[src/rtl/fir_pkg.sv]
// Shared widths, saturation limits and FSM state encoding for the FIR MAC engine.
package fir_pkg;

    localparam int NUM_TAPS = 1021;
    localparam int DATA_W   = 16;
    localparam int COEFF_W  = 16;
    localparam int ACC_W    = DATA_W + COEFF_W + 10;
    localparam int SHIFT    = 15;
    localparam int ADDR_W   = 10;
    localparam int SAT_MAX  = 32767;
    localparam int SAT_MIN  = -32768;

    typedef enum logic [1:0] {
        IDLE,
        ACCUM,
        OUTPUT
    } state_t;

endpackage

[src/rtl/fir_mac_engine_if.sv]
// Queue, coefficient ROM and filtered-sample signals of the FIR MAC engine.
interface fir_mac_engine_if;
    import fir_pkg::*;

    logic                      sequencing;
    logic                      q_full;
    logic signed [DATA_W-1:0]  smpl_in;
    logic [ADDR_W-1:0]         coeff_addr;
    logic signed [COEFF_W-1:0] coeff;
    logic signed [DATA_W-1:0]  smpl_out;
    logic                      smpl_valid;
    logic                      len_err;
    logic                      seq_err;

    // master is the surrounding system (queue, ROM, CODEC path); slave is the engine.
    modport master (
        output sequencing, q_full, smpl_in, coeff,
        input  coeff_addr, smpl_out, smpl_valid, len_err, seq_err
    );

    modport slave (
        input  sequencing, q_full, smpl_in, coeff,
        output coeff_addr, smpl_out, smpl_valid, len_err, seq_err
    );

endinterface

[src/rtl/fir_round_sat.sv]
// Rounds half-up, arithmetically shifts and saturates the accumulator to one output sample.
module fir_round_sat
    import fir_pkg::*;
(
    input  logic signed [ACC_W-1:0]  acc,
    output logic signed [DATA_W-1:0] sat_out
);

    localparam logic signed [ACC_W-1:0] ROUND_BIAS = ACC_W'(2 ** (SHIFT - 1));
    localparam logic signed [ACC_W-1:0] MAX_A      = ACC_W'(SAT_MAX);
    localparam logic signed [ACC_W-1:0] MIN_A      = ACC_W'(SAT_MIN);

    logic signed [ACC_W-1:0] rounded;

    always_comb begin
        rounded = (acc + ROUND_BIAS) >>> SHIFT;
        if (rounded > MAX_A) begin
            sat_out = DATA_W'(SAT_MAX);
        end else if (rounded < MIN_A) begin
            sat_out = DATA_W'(SAT_MIN);
        end else begin
            sat_out = DATA_W'(rounded);
        end
    end

endmodule

[src/rtl/fir_mac_engine.sv]
// Consumes one queue read-out burst, accumulates sample*coefficient products and
// emits one rounded, saturated filtered sample per well-formed primed burst.
module fir_mac_engine
    import fir_pkg::*;
(
    input  logic             clk,
    input  logic             rst_n,
    fir_mac_engine_if.slave  bus
);

    localparam logic [ADDR_W-1:0] TAPS_A = ADDR_W'(NUM_TAPS);

    state_t                          state;
    state_t                          state_next;
    logic [ADDR_W-1:0]               tap_cnt;
    logic signed [ACC_W-1:0]         acc;
    logic                            seq_d1;
    logic                            primed;
    logic                            overlong;
    logic signed [DATA_W-1:0]        smpl_out_q;
    logic                            smpl_valid_q;
    logic                            len_err_q;
    logic                            seq_err_q;
    logic signed [DATA_W+COEFF_W-1:0] prod;
    logic signed [DATA_W-1:0]        sat_val;

    logic start;
    logic mac_en;
    logic cnt_inc;
    logic set_ovl;
    logic set_len;
    logic set_seq;
    logic load_out;

    assign prod = bus.smpl_in * bus.coeff;

    fir_round_sat u_round_sat (
        .acc     (acc),
        .sat_out (sat_val)
    );

    always_ff @(posedge clk or negedge rst_n) begin
        if (!rst_n) begin
            state <= IDLE;
        end else begin
            state <= state_next;
        end
    end

    always_comb begin
        state_next = state;
        start      = 1'b0;
        mac_en     = 1'b0;
        cnt_inc    = 1'b0;
        set_ovl    = 1'b0;
        set_len    = 1'b0;
        set_seq    = 1'b0;
        load_out   = 1'b0;
        unique case (state)
            IDLE: begin
                if (bus.sequencing) begin
                    start      = 1'b1;
                    state_next = ACCUM;
                end
            end
            ACCUM: begin
                mac_en = seq_d1;
                if (bus.sequencing) begin
                    if (tap_cnt == TAPS_A) begin
                        set_ovl = 1'b1;
                    end else begin
                        cnt_inc = 1'b1;
                    end
                end else begin
                    state_next = OUTPUT;
                end
            end
            OUTPUT: begin
                state_next = IDLE;
                set_seq    = bus.sequencing;
                if (primed && (tap_cnt == TAPS_A) && !overlong) begin
                    load_out = 1'b1;
                end else if ((tap_cnt != TAPS_A) || overlong) begin
                    set_len = 1'b1;
                end
            end
            default: state_next = IDLE;
        endcase
    end

    // tap_cnt and acc are cleared on the way out of OUTPUT so that a burst
    // starting in the very first IDLE cycle addresses coefficient 0.
    always_ff @(posedge clk or negedge rst_n) begin
        if (!rst_n) begin
            tap_cnt      <= '0;
            acc          <= '0;
            seq_d1       <= 1'b0;
            primed       <= 1'b0;
            overlong     <= 1'b0;
            smpl_out_q   <= '0;
            smpl_valid_q <= 1'b0;
            len_err_q    <= 1'b0;
            seq_err_q    <= 1'b0;
        end else begin
            seq_d1       <= bus.sequencing;
            smpl_valid_q <= load_out;
            if (state == ACCUM) begin
                if (mac_en) begin
                    acc <= acc + ACC_W'(prod);
                end
                if (cnt_inc) begin
                    tap_cnt <= tap_cnt + 1'b1;
                end
                if (set_ovl) begin
                    overlong <= 1'b1;
                end
            end else begin
                acc      <= '0;
                overlong <= 1'b0;
                tap_cnt  <= start ? ADDR_W'(1) : '0;
            end
            if (start) begin
                primed <= bus.q_full;
            end
            if (set_ovl || set_len) begin
                len_err_q <= 1'b1;
            end
            if (set_seq) begin
                seq_err_q <= 1'b1;
            end
            if (load_out) begin
                smpl_out_q <= sat_val;
            end
        end
    end

    assign bus.coeff_addr = tap_cnt;
    assign bus.smpl_out   = smpl_out_q;
    assign bus.smpl_valid = smpl_valid_q;
    assign bus.len_err    = len_err_q;
    assign bus.seq_err    = seq_err_q;

endmodule

[src/flat_wrapper.sv]
// flat-port wrapper written by rule: the top's interface ports become plain ports
module fir_mac_engine_flat import fir_pkg::*;
  (clk, rst_n, bus_sequencing, bus_q_full, bus_smpl_in, bus_coeff, bus_coeff_addr, bus_smpl_out, bus_smpl_valid, bus_len_err, bus_seq_err);
  fir_mac_engine_if bus_i ();
  input  logic clk;
  input  logic rst_n;
  input wire logic [$bits(bus_i.sequencing)-1:0] bus_sequencing;
  input wire logic [$bits(bus_i.q_full)-1:0] bus_q_full;
  input wire logic [$bits(bus_i.smpl_in)-1:0] bus_smpl_in;
  input wire logic [$bits(bus_i.coeff)-1:0] bus_coeff;
  output wire logic [$bits(bus_i.coeff_addr)-1:0] bus_coeff_addr;
  output wire logic [$bits(bus_i.smpl_out)-1:0] bus_smpl_out;
  output wire logic [$bits(bus_i.smpl_valid)-1:0] bus_smpl_valid;
  output wire logic [$bits(bus_i.len_err)-1:0] bus_len_err;
  output wire logic [$bits(bus_i.seq_err)-1:0] bus_seq_err;
  assign bus_i.sequencing = bus_sequencing;
  assign bus_i.q_full = bus_q_full;
  assign bus_i.smpl_in = bus_smpl_in;
  assign bus_i.coeff = bus_coeff;
  assign bus_coeff_addr = bus_i.coeff_addr;
  assign bus_smpl_out = bus_i.smpl_out;
  assign bus_smpl_valid = bus_i.smpl_valid;
  assign bus_len_err = bus_i.len_err;
  assign bus_seq_err = bus_i.seq_err;
  fir_mac_engine u_core (.clk(clk), .rst_n(rst_n), .bus(bus_i));
endmodule
[config.mk]
export PLATFORM = asap7
export DESIGN_NAME = fir_mac_engine_flat
export DESIGN_NICKNAME = d
export VERILOG_FILES = /design/src/rtl/fir_pkg.sv /design/src/rtl/fir_mac_engine_if.sv /design/src/rtl/fir_round_sat.sv /design/src/rtl/fir_mac_engine.sv /design/src/flat_wrapper.sv
export SDC_FILE = /design/constraint.sdc
export NUM_CORES = 1
export LEC_CHECK = 0
export BUFFER_PORTS_ARGS = -buffer_cell BUFx2_ASAP7_75t_R
export CORE_UTILIZATION = 60
export CORNER = TC
export CTS_BUF_LIST = BUFx4_ASAP7_75t_R BUFx8_ASAP7_75t_R BUFx16f_ASAP7_75t_R
export DETAILED_ROUTE_END_ITERATION = 8
export GPL_ROUTABILITY_DRIVEN = 0
export GPL_TIMING_DRIVEN = 0
export MAX_ROUTING_LAYER = M5
export PLACE_DENSITY_LB_ADDON = 0.3
export RECOVER_POWER = 50
export SYNTH_ARGS = -nofsm -noshare
export SYNTH_HDL_FRONTEND = slang
export SYNTH_SLANG_ARGS = --single-unit
[constraint.sdc]
# times in ps, capacitances in fF
create_clock -name clk -period 1370 [get_ports clk]
set_clock_uncertainty 15 [all_clocks]
set_input_delay 68.5 -clock clk [delete_from_list [all_inputs] [get_ports clk]]
set_output_delay 68.5 -clock clk [all_outputs]
set_load 3 [all_outputs]
# Word level (Yosys, flattened, before mapping)
# Cells that the tools add are included.
word_totals:
  register_bits: 76
  latchBits: 0
  ram_bits: 0
  mem_bits_ro: 0
  wordCells: 59
  memories: 0
op_classes:
  addsub: 3
  n_mul: 1
  div: 0
  order_cmp: 2
  n_eq_ne: 9
  n_shift: 0
  n_mux: 27
  bitwise: 0
  reduce_logical: 7
op_table:
  columns: ["op", "n"]
  rows:
  - ["$mux 42", 2]
  - ["$add 42x16->42 const B", 1]
  - ["$add 42x32->42", 1]
  - ["$mul 16x16->32", 1]
  - ["$mux 16", 2]
  - ["$gt 27x16->1 const B", 1]
  - ["$lt 27x16->1 const B", 1]
  - ["$mux 10", 2]
  - ["$mux 1", 18]
  - ["$add 10x1->10 const B", 1]
  - ["$eq 10x10->1 const B", 1]
  - ["$ne 10x10->1 const B", 1]
  - ["$ne 2x1->1 const B", 3]
  - ["$mux 2", 2]
  - ["$ne 2x2->1 const B", 2]
  - ["$pmux 2 s2", 1]
  - ["$eq 2x1->1 const B", 1]
  - ["$eq 2x2->1 const B", 1]
  - ["$logic_and 1x1->1", 2]
  - ["$logic_not 2->1", 1]
  - ["$logic_or 1x1->1", 2]
  - ["$reduce_and 2->1", 1]
  - ["$logic_not 1->1", 1]

# Depth between registers and ports, before layout
# Gate-level depths: netlist of the first run.
logic_depth:
  depth_word: 6
  depth_mapped: 25

# By module
# From an unflattened synthesis of the first run, not the netlist that was laid out.
hier_totals:
  hier_cells: 2145
  area_unflattened_um2: 244.186
modules_own_cells:
  columns: ["module", "instances", "cells_each", "area_per_inst_um2", "seq_area_each_um2"]
  rows:
  - ["fir_mac_engine", 1, 2050, 232.464, 28.810]
  - ["fir_round_sat", 1, 95, 11.722, 0.000]

# Worst setup path after synthesis of the first run
# Ideal clock, no wire load.
synth_path:
  kind: "input to register"
  start: "input bus_coeff[1]"
  end: "register u_core.acc[40]"
  setup_time_ps: 8.7
  arrival_time_ps: 986.0
  required_ps: 1346.3
  setup_slack_ps: 360.3
  stages: 21
  path_cell_list: "BUFx2 -> XNOR2x2 -> XNOR2x2 -> AND2x2 -> AO21x1 -> AO32x1 -> AND2x2 -> FAx1 -> FAx1 -> FAx1 -> INVx1 -> FAx1 -> XOR2x2 -> AND2x2 -> INVx1 -> OAI21x1 -> AO21x1 -> AND3x1 -> AOI211x1 -> OA211x2 -> OR3x1"
synth_between:
  elab_chain_len: 4
synth_lines:
  columns: ["element", "line", "text"]
  rows:
  - ["start, declared", "flat_wrapper.sv:10", "input wire logic [$bits(bus_i.coeff)-1:0] bus_coeff;"]
  - ["$mul 16x16->32", "fir_mac_engine.sv:35", "assign prod = bus.smpl_in * bus.coeff;"]
  - ["$add 42x32->42", "fir_mac_engine.sv:109", "acc <= acc + ACC_W'(prod);"]
  - ["$mux 42", "fir_mac_engine.sv:108", "if (mac_en) begin"]
  - ["$mux 42", "fir_mac_engine.sv:107", "if (state == ACCUM) begin"]
  - ["end signal, assigned", "fir_mac_engine.sv:109", null]
  - ["end, declared", "fir_mac_engine.sv:16", "logic signed [ACC_W-1:0] acc;"]
# Every way passes these cells. The select of a mux whose other input is x is not followed.
# A chain may end at the register's enable or synchronous reset.

# Worst setup path in the final report of the first run
# Ends and elaborated chain as after synthesis.

==> impl_metrics.yaml, run 1 <==
status:
  status: "finished, final reports clean"
synthesis:
  syn_area_sq_um: 238
  synth_xor_area_frac: 0.128
  synth_comb_area_leader: "adder cells"
  synth_most_common_cell: "INVx1"
  yosys-top-cells-count: "556 x INVx1, 301 x FAx1, 253 x AND2x2"
  ys_types: 35
  synth_top_area_frac: 0.259
  synth_seq_area_share: 0.121
  synth_compound_gate_area_share: 0.111
  synthCells: 2091
  synth.area.top_cells: "FAx1 26%, DFFASRHQNx1 12%, INVx1 10%"
  avgSynthCellArea_sq_um: 0.114
  synthAdderAreaFrac: 0.282
  synth-main-ff-cell: "DFFASRHQNx1"
  yosysWarnings: 1
  ys_seq_elements: 76
  yosysTopAreaCell: "FAx1"
  yosys.area_share.simple: 0.227
  ys_async_sr_fraction: 1.00
placed_design:
  portBuffers: 54
  dp_cells: 2369
  hpwl_microns: 4470
grt:
  grt_max_degree: 33
  grt-ovfl-total: 0
  grt_pass1_wl_microns: 8200
  grt_util_all_layers: 0.173
  grt_pass1_vias: 16154
critical_path:
  end_kind: "flip-flop"
  cpMaxStageDelayCell: "FAx1"
  crit_arrival_ps: 1132
  cp_max_fo: 10
  crit_type: "primary input to flip-flop"
  cp.required_ps: 1414
  crit_top_cell: "FAx1"
  crit_family: "adder cells"
  max_stage_delay_ps: 235
  worstSetupStartpointType: "primary input"
  cp_cell_sequence: "BUFx2 > BUFx2 > XNOR2x2 > XNOR2x2 > AND2x2 > AO21x1 > AO32x1 > AND2x2 > FAx1 > FAx1 > FAx1 > INVx1 > FAx1 > XOR2x2 > AND2x2 > INVx1 > OAI21x1 > AO21x1 > AND3x1 > AOI211x1 > OA211x2 > OR3x1"
  crit_buf_inv: 4
drt:
  antenna_left: 0
  drc: 0
  wl_m4_microns: 645
  wl_m2_microns: 1670
  dr_total_vias: 16544
  via_per_inst: 6.93
  wl_per_cell_microns: 2.12
  first_iter_violations: 343
  dr.pass1.iters: 4
  routed-wl-m3_microns: 2620
  wl_microns: 5060
timing:
  hold_violations: 0
  final_max_slew_viol_count: 0
  tns_ps: 0
  fmax_ghz: 0.919
  fin_crit_sh: 0.794
  rsz0062_at_grt: "no"
  setup_viol_count_final: 0
  period_minus_slack_ps: 1088
  tightest_slew_ps: 259
  slew_headroom: 0.191
cells_and_area:
  layout.cells.non_filler: 2388
  fillers: 2153
  diodes: 0
  fin_nets: 2574
  areaGrowthSynthToFinish_pct: 5.88
  layout-drive-gt1-share: 0.353
clock_network:
  cts_tree: "built"
  root_buffer: "BUFx4"
  clkTransAtPathRegs_ps: 28
  cts_buffer_depth: 2
  ctsResizeCount: 0
  worstSkewPairLatency_ps: 67
  htree_levels: 3
  cts_sinks: 76
  cts_setup_buffers: 0
  cts_buffers: 9
floorplanning:
  fp.dieW_microns: 21.9
  start_util: 0.607
  die-area_sq_um: 480
  coreArea_sq_um: 392
  row_count: 73
  die_h_microns: 21.9
  ios: 65
flow_run:
  maxCapViolCount: 0
worst_hold_path:
  hold_path.class: "primary input to asynchronous set/reset pin"
[kinds of logic after synthesis]
family | count (synthesis)
buf+inv | 643
compound gates | 231
other cells | 1
xor+xnor | 190
fa+ha+maj | 343
flops | 76
simple gates | 607
[per-stage QoR]
stage	worst slack, ps	util	hold slack (ps)	area (sq um)
final	282	0.642	4.04	252
after global routing	250	0.642	0.884	252
after CTS	291	0.643	3.82	252
after detailed placement	223	0.638	50.5	250
after global placement	232	0.636	50.3	249
after floorplan	360	-	32.3	241
[layout by cell type (no fill, tap or decap), types with 7 or more instances in the layout]
master and count:
AOI21x1 13, BUFx2 143, AO21x1 46, OAI22x1 20, AO22x1 12, AND4x1 14
XOR2x2 89, MAJx2 42, OA211x2 15, AND2x2 253, OR3x1 41, TIEHIx1 76
NAND2x1 119, AND3x1 54, OR2x2 44, INVx1 555, OAI21x1 26, BUFx4 10
FAx1 301, XNOR2x2 101, OA21x2 76, NOR2x1 63, DFFASRHQNx1 76, OR4x1 9
AO221x1 7
[layout make-up]
| cell class | count | area, sq um | share of cell area |
|---|---|---|---|
| clock inverters | 6 | 0.787 | 0.00313 |
| clock buffers | 10 | 1.02 | 0.00406 |
| plain buffers | 87 | 6.50 | 0.0258 |
| tie cells | 76 | 3.32 | 0.0132 |
| well taps | 146 | 4.26 | 0.0169 |
| multi-input cells | 1371 | 178 | 0.707 |
| inverters | 556 | 24.3 | 0.0967 |
| flip-flops and latches | 76 | 28.8 | 0.115 |
| repair buffers | 60 | 4.62 | 0.0184 |
[repair_timing]
| action | CTS | global route |
|---|---|---|
| endpoints found under the setup margin | 0 | 0 |
| hold buffers | 2 | 1 |
| hold endpoints to repair | 16 | 1 |
[registers in the layout, summed over array words and instances, names as in the netlist]
signal,flops
u_core.acc,42
u_core.state,2
u_core.bus.seq_err,1
u_core.bus.coeff_addr,10
u_core.bus.smpl_valid,1
u_core.bus.len_err,1
u_core.bus.smpl_out,16
u_core.overlong,1
u_core.seq_d1,1
u_core.primed,1
[routing by layer]
layer / track usage / vias to the layer above / share of wire
M1: - / 5764 / -
M5: 0.0232 / 0 / 0.025
M4: 0.0243 / 75 / 0.13
M3: 0.282 / 1200 / 0.52
M7: - / - / 0
M2: 0.315 / 9505 / 0.33
M6: - / 0 / 0
[final timing paths]
path / start / end / slack [ps] / depth (start not counted)
setup / recovery: bus_coeff[1] / u_core.acc[40] / 282 / 22
hold / removal: rst_n / u_core.bus.coeff_addr[4] / 4 / 2
min in group clk: bus_sequencing / u_core.seq_d1 / 12 / 2
max in group asynchronous: rst_n / u_core.acc[24] / 1218 / 3
hold reg to reg: u_core.acc[2] / u_core.acc[2] / 51 / 1
setup reg to reg: u_core.acc[14] / u_core.acc[32] / 560 / 20
Power of run 1 is not shown: default switching activity piles up to over one toggle a cycle in this logic, so the estimate is an artifact.
==> run 2, diff against run 1 <==
--- a/config.mk
+++ b/config.mk
@@ -6,7 +6,7 @@
 export NUM_CORES = 1
 export LEC_CHECK = 0
 export BUFFER_PORTS_ARGS = -buffer_cell BUFx2_ASAP7_75t_R
-export CORE_UTILIZATION = 60
+export CORE_UTILIZATION = 58
 export CORNER = TC
 export CTS_BUF_LIST = BUFx4_ASAP7_75t_R BUFx8_ASAP7_75t_R BUFx16f_ASAP7_75t_R
 export DETAILED_ROUTE_END_ITERATION = 8
==> constraint.sdc (replaced) <==
# times in ps, capacitances in fF
create_clock -name clk -period 960 [get_ports clk]
set_clock_uncertainty 15 [all_clocks]
set_input_delay 48 -clock clk [delete_from_list [all_inputs] [get_ports clk]]
set_output_delay 48 -clock clk [all_outputs]
set_load 3 [all_outputs]
==> impl_metrics.yaml, run 2 (same netlist as run 1, synthesis figures left out) <==
cells_and_area:
  layout_common_cells: "555 x INVx1, 301 x FAx1, 251 x AND2x2"
  fillers: 2259
  stdcell_area_sq_um: 252
  layout.cells.non_filler: 2397
  diodes: 0
  final_common_cell: "INVx1"
  largest_reg_flops: 42
  areaGrowthSynthToFinish_pct: 6.17
  fin_nets: 2581
  regMostFlops: "u_core.acc"
  layout-drive-gt1-share: 0.355
timing:
  slew_headroom: 0.466
  hold_violations: 0
  period_minus_slack_ps: 897
  fin_crit_sh: 0.935
  tightest_slew_ps: 171
  rsz0062_at_grt: "no"
  final_max_slew_viol_count: 0
  fmax_ghz: 1.11
  setup_viol_count_final: 0
  whs_ps: 4.33
placed_design:
  portBuffers: 54
  place_area_sq_um: 250
  hpwl_microns: 4490
  dp_cells: 2371
critical_path:
  cp.required_ps: 1003
  end_kind: "flip-flop"
  crit_arrival_ps: 940
  max_stage_delay_ps: 91
  worstSetupStartpointType: "primary input"
  cp_max_fo: 10
  crit_type: "primary input to flip-flop"
  cpMaxStageDelayCell: "FAx1"
flow_run:
  maxCapViolCount: 0
drt:
  dr.pass1.iters: 4
  wl_per_cell_microns: 2.14
  first_iter_violations: 413
  dr_total_vias: 16663
  wl_microns: 5130
  drc: 0
  antenna_left: 0
  via_per_inst: 6.95
clock_network:
  root_buffer: "BUFx4"
  htree_levels: 3
  cts_buffers: 9
  cts_sinks: 76
  cts_tree: "built"
  cts_buffer_depth: 2
  clkTransAtPathRegs_ps: 25
  worstSkewPairLatency_ps: 65
grt:
  grt_pass1_vias: 15757
  grt_util_all_layers: 0.166
  grt-ovfl-total: 0
  grt_pass1_wl_microns: 8150
  grt_max_degree: 30
floorplanning:
  die-area_sq_um: 495
  fp.dieW_microns: 22.2
  start_util: 0.589
  coreArea_sq_um: 404
  ios: 65
  die_h_microns: 22.2
  row_count: 74
status:
  status: "finished, final reports clean"
worst_hold_path:
  hold_path.class: "primary input to flip-flop"
==> run 2: metal layers <==
layer | up-vias | routed length [microns] | global-route usage
M1 | 5784 | - | -
M2 | 9651 | 1740 | 0.307
M3 | 1150 | 2670 | 0.272
M4 | 78 | 608 | 0.0183
M5 | 0 | 107 | 0.0204
M6 | 0 | 0 | -
M7 | - | 0 | -
==> run 2: final timing paths <==
kind,endpoint,from,slack [ps],cells after the start
setup reg to reg,u_core.acc[32],u_core.acc[15],167,18
min in group asynchronous,u_core.bus.coeff_addr[4],rst_n,26,4
setup / recovery,u_core.acc[32],bus_smpl_in[0],63,26
hold reg to reg,u_core.acc[2],u_core.acc[2],51,1
hold / removal,u_core.primed,bus_q_full,4,3
max in group asynchronous,u_core.acc[30],rst_n,855,4
==> run 2: layout make-up <==
type                    count  area [sq um]  share of cell area
multi-input cells        1371           178               0.706
plain buffers              87          6.52              0.0258
tie cells                  76          3.32              0.0132
clock inverters             6         0.598             0.00237
clock buffers              10          1.02             0.00405
well taps                 148          4.32              0.0171
inverters                 556          24.3              0.0965
flip-flops and latches     76          28.8               0.114
repair buffers             67          5.31              0.0210
==> run 2: stage by stage <==
stage	setup slack, ps	utilization	TNS, ps
6_report	62.7	0.625	0
3_5_place_dp	-131	0.620	-1311
2_1_floorplan	2.43	-	0
5_1_grt	30.7	0.625	0
4_1_cts	67.9	0.626	0
3_3_place_gp	-122	0.618	-1185
==> run 2: timing repair <==
action | 4_1_cts | 5_1_grt
setup buffers | 4 | 0
gates resized for setup | 0 | 0
endpoints found under the setup margin | 11 | 0
hold endpoints to repair | 23 | 0
hold buffers | 6 | 0
==> run 2: critical path, delay by kind of cell <==
kind	cells	cell delay, ps
xor gates and xnor gates	1	59
buffers and inverters	9	240
AOI/OAI and AO/OA	6	168
and+or+nand+nor	2	44
adders and majority gates	8	373
Power of run 2 is left out for the same reason.
==> run 3, diff against run 2 <==
--- a/config.mk
+++ b/config.mk
@@ -6,7 +6,8 @@
 export NUM_CORES = 1
 export LEC_CHECK = 0
 export BUFFER_PORTS_ARGS = -buffer_cell BUFx2_ASAP7_75t_R
-export CORE_UTILIZATION = 58
+export CORE_ASPECT_RATIO = 1.2
+export CORE_UTILIZATION = 60
 export CORNER = TC
 export CTS_BUF_LIST = BUFx4_ASAP7_75t_R BUFx8_ASAP7_75t_R BUFx16f_ASAP7_75t_R
 export DETAILED_ROUTE_END_ITERATION = 8
==> constraint.sdc (replaced) <==
# times in ps, capacitances in fF
create_clock -name clk -period 1130 [get_ports clk]
set_clock_uncertainty 15 [all_clocks]
set_input_delay 56.5 -clock clk [delete_from_list [all_inputs] [get_ports clk]]
set_output_delay 56.5 -clock clk [all_outputs]
set_load 3 [all_outputs]
==> impl_metrics.yaml, run 3 (same netlist as run 1, synthesis figures left out) <==
cells_and_area:
  fin_nets: 2573
  areaGrowthSynthToFinish_pct: 6.69
  diodes: 0
  largest_reg_flops: 42
  layout_common_cells: "555 x INVx1, 301 x FAx1, 253 x AND2x2"
  regMostFlops: "u_core.acc"
  layout-drive-gt1-share: 0.353
  final_common_cell: "INVx1"
floorplanning:
  coreArea_sq_um: 391
  start_util: 0.608
  die_h_microns: 23.8
  ios: 65
  die-area_sq_um: 480
  fp.dieW_microns: 20.2
  row_count: 80
drt:
  wl_m4_microns: 488
  routed-wl-m3_microns: 2880
  top_layer: "M5"
  dr_total_vias: 16462
  wl_per_cell_microns: 2.14
  first_iter_violations: 447
  via_per_inst: 6.86
  wl_m2_microns: 1610
  wl_microns: 5130
  drc: 0
  antenna_left: 0
  dr.pass1.iters: 4
worst_hold_path:
  hold_depth: 2
  hold_path.class: "primary input to flip-flop"
critical_path:
  crit_type: "primary input to flip-flop"
  end_kind: "flip-flop"
  worstSetupStartpointType: "primary input"
  max_stage_delay_ps: 243
  cpMaxStageDelayCell: "FAx1"
  cp_max_fo: 10
  crit_top_cell: "FAx1"
  reg2reg_depth: 18
  cp_cell_sequence: "BUFx2 > BUFx2 > XNOR2x2 > XNOR2x2 > AND2x2 > AO21x1 > AO32x1 > AND2x2 > FAx1 > FAx1 > FAx1 > INVx1 > FAx1 > XOR2x2 > AND2x2 > INVx1 > OAI21x1 > AO21x1 > AND3x1 > AOI211x1 > OA211x2 > OR3x1"
  cp.required_ps: 1164
  crit_arrival_ps: 1125
clock_network:
  root_buffer: "BUFx8"
  cts_sinks: 76
  htree_levels: 3
  cts_buffers: 9
  clkTransAtPathRegs_ps: 19
  ctsResizeCount: 0
  cts_tree: "built"
  worstSkewPairLatency_ps: 58
  cts_buffer_depth: 2
grt:
  grt_pass1_vias: 16278
  grt_util_all_layers: 0.175
  grt_pass1_wl_microns: 8240
  grt-ovfl-total: 0
  grt_max_degree: 28
timing:
  period_minus_slack_ps: 1090
  whs_ps: 5.12
  tightest_slew_ps: 276
  fin_crit_sh: 0.965
  final_max_slew_viol_count: 0
  setup_viol_count_final: 0
  rsz0062_at_grt: "no"
  slew_headroom: 0.136
  fmax_ghz: 0.917
  hold_violations: 0
status:
  status: "finished, final reports clean"
placed_design:
  portBuffers: 54
  hpwl_microns: 4520
flow_run:
  maxCapViolCount: 0
run 3: cell count changes in the layout (fill, tap and decap cells not counted):
cell          previous run  this run
AND2x4                   2         0
INVx3                    1         0
BUFx4                   10         0
CKINVDCx5p33             0         4
INVx4                    0         1
CKINVDCx6p67             0         1
BUFx6f                   4         2
BUFx2                  145       142
INVx6                    1         0
INVx5                    4         1
BUFx3                    4         1
AND2x2                 251       253
BUFx8                    0         9
run 3: area by class of cell:
class	instances	area [sq um]
multi-input cells	1371	178
fillers	2095	137
flip-flops and latches	76	28.8
inverters	556	24.3
plain buffers	87	6.50
well taps	160	4.67
repair buffers	59	4.55
tie cells	76	3.32
clock inverters	7	1.82
clock buffers	9	1.57
run 3: worst paths after layout:
| path | startpoint | endpoint | slack, ps |
|---|---|---|---|
| min in group asynchronous | rst_n | u_core.bus.coeff_addr[4] | 12 |
| min | bus_q_full | u_core.primed | 5 |
| max in group asynchronous | rst_n | u_core.acc[32] | 887 |
| min reg2reg | u_core.bus.seq_err | u_core.bus.seq_err | 52 |
| max | bus_coeff[1] | u_core.acc[40] | 40 |
| max reg2reg | u_core.acc[15] | u_core.acc[32] | 336 |
run 3: per-layer routing:
layer  GRT usage  vias up
M7             -        -
M2         0.290     9581
M3         0.314     1033
M1             -     5764
M5        0.0277        0
M4        0.0143       84
M6             -        0
run 3: critical path, delay by kind of cell:
family	cells	cell delay, ps
AOI/OAI and AO/OA	6	161
xor gates and xnor gates	3	134
adders and majority gates	4	501
buffers and inverters	4	101
and+or+nand+nor	5	161
run 3: metrics by stage:
stage	cells	cell area, sq um	TNS [ps]	worst slack (ps)	util
2_1_floorplan	2166	241	0	132	-
3_3_place_gp	2380	249	-1.73	-1.73	0.638
3_5_place_dp	2383	250	-21.3	-13.9	0.641
4_1_cts	2401	254	0	43.9	0.650
5_1_grt	2401	254	0	13.0	0.649
6_report	2401	254	0	39.6	0.649
run 3: repair_timing:
action / CTS / global route
setup buffers: 0 / 0
hold buffers: 2 / 0
hold endpoints to repair: 4 / 0
Power of run 3 is left out for the same reason.
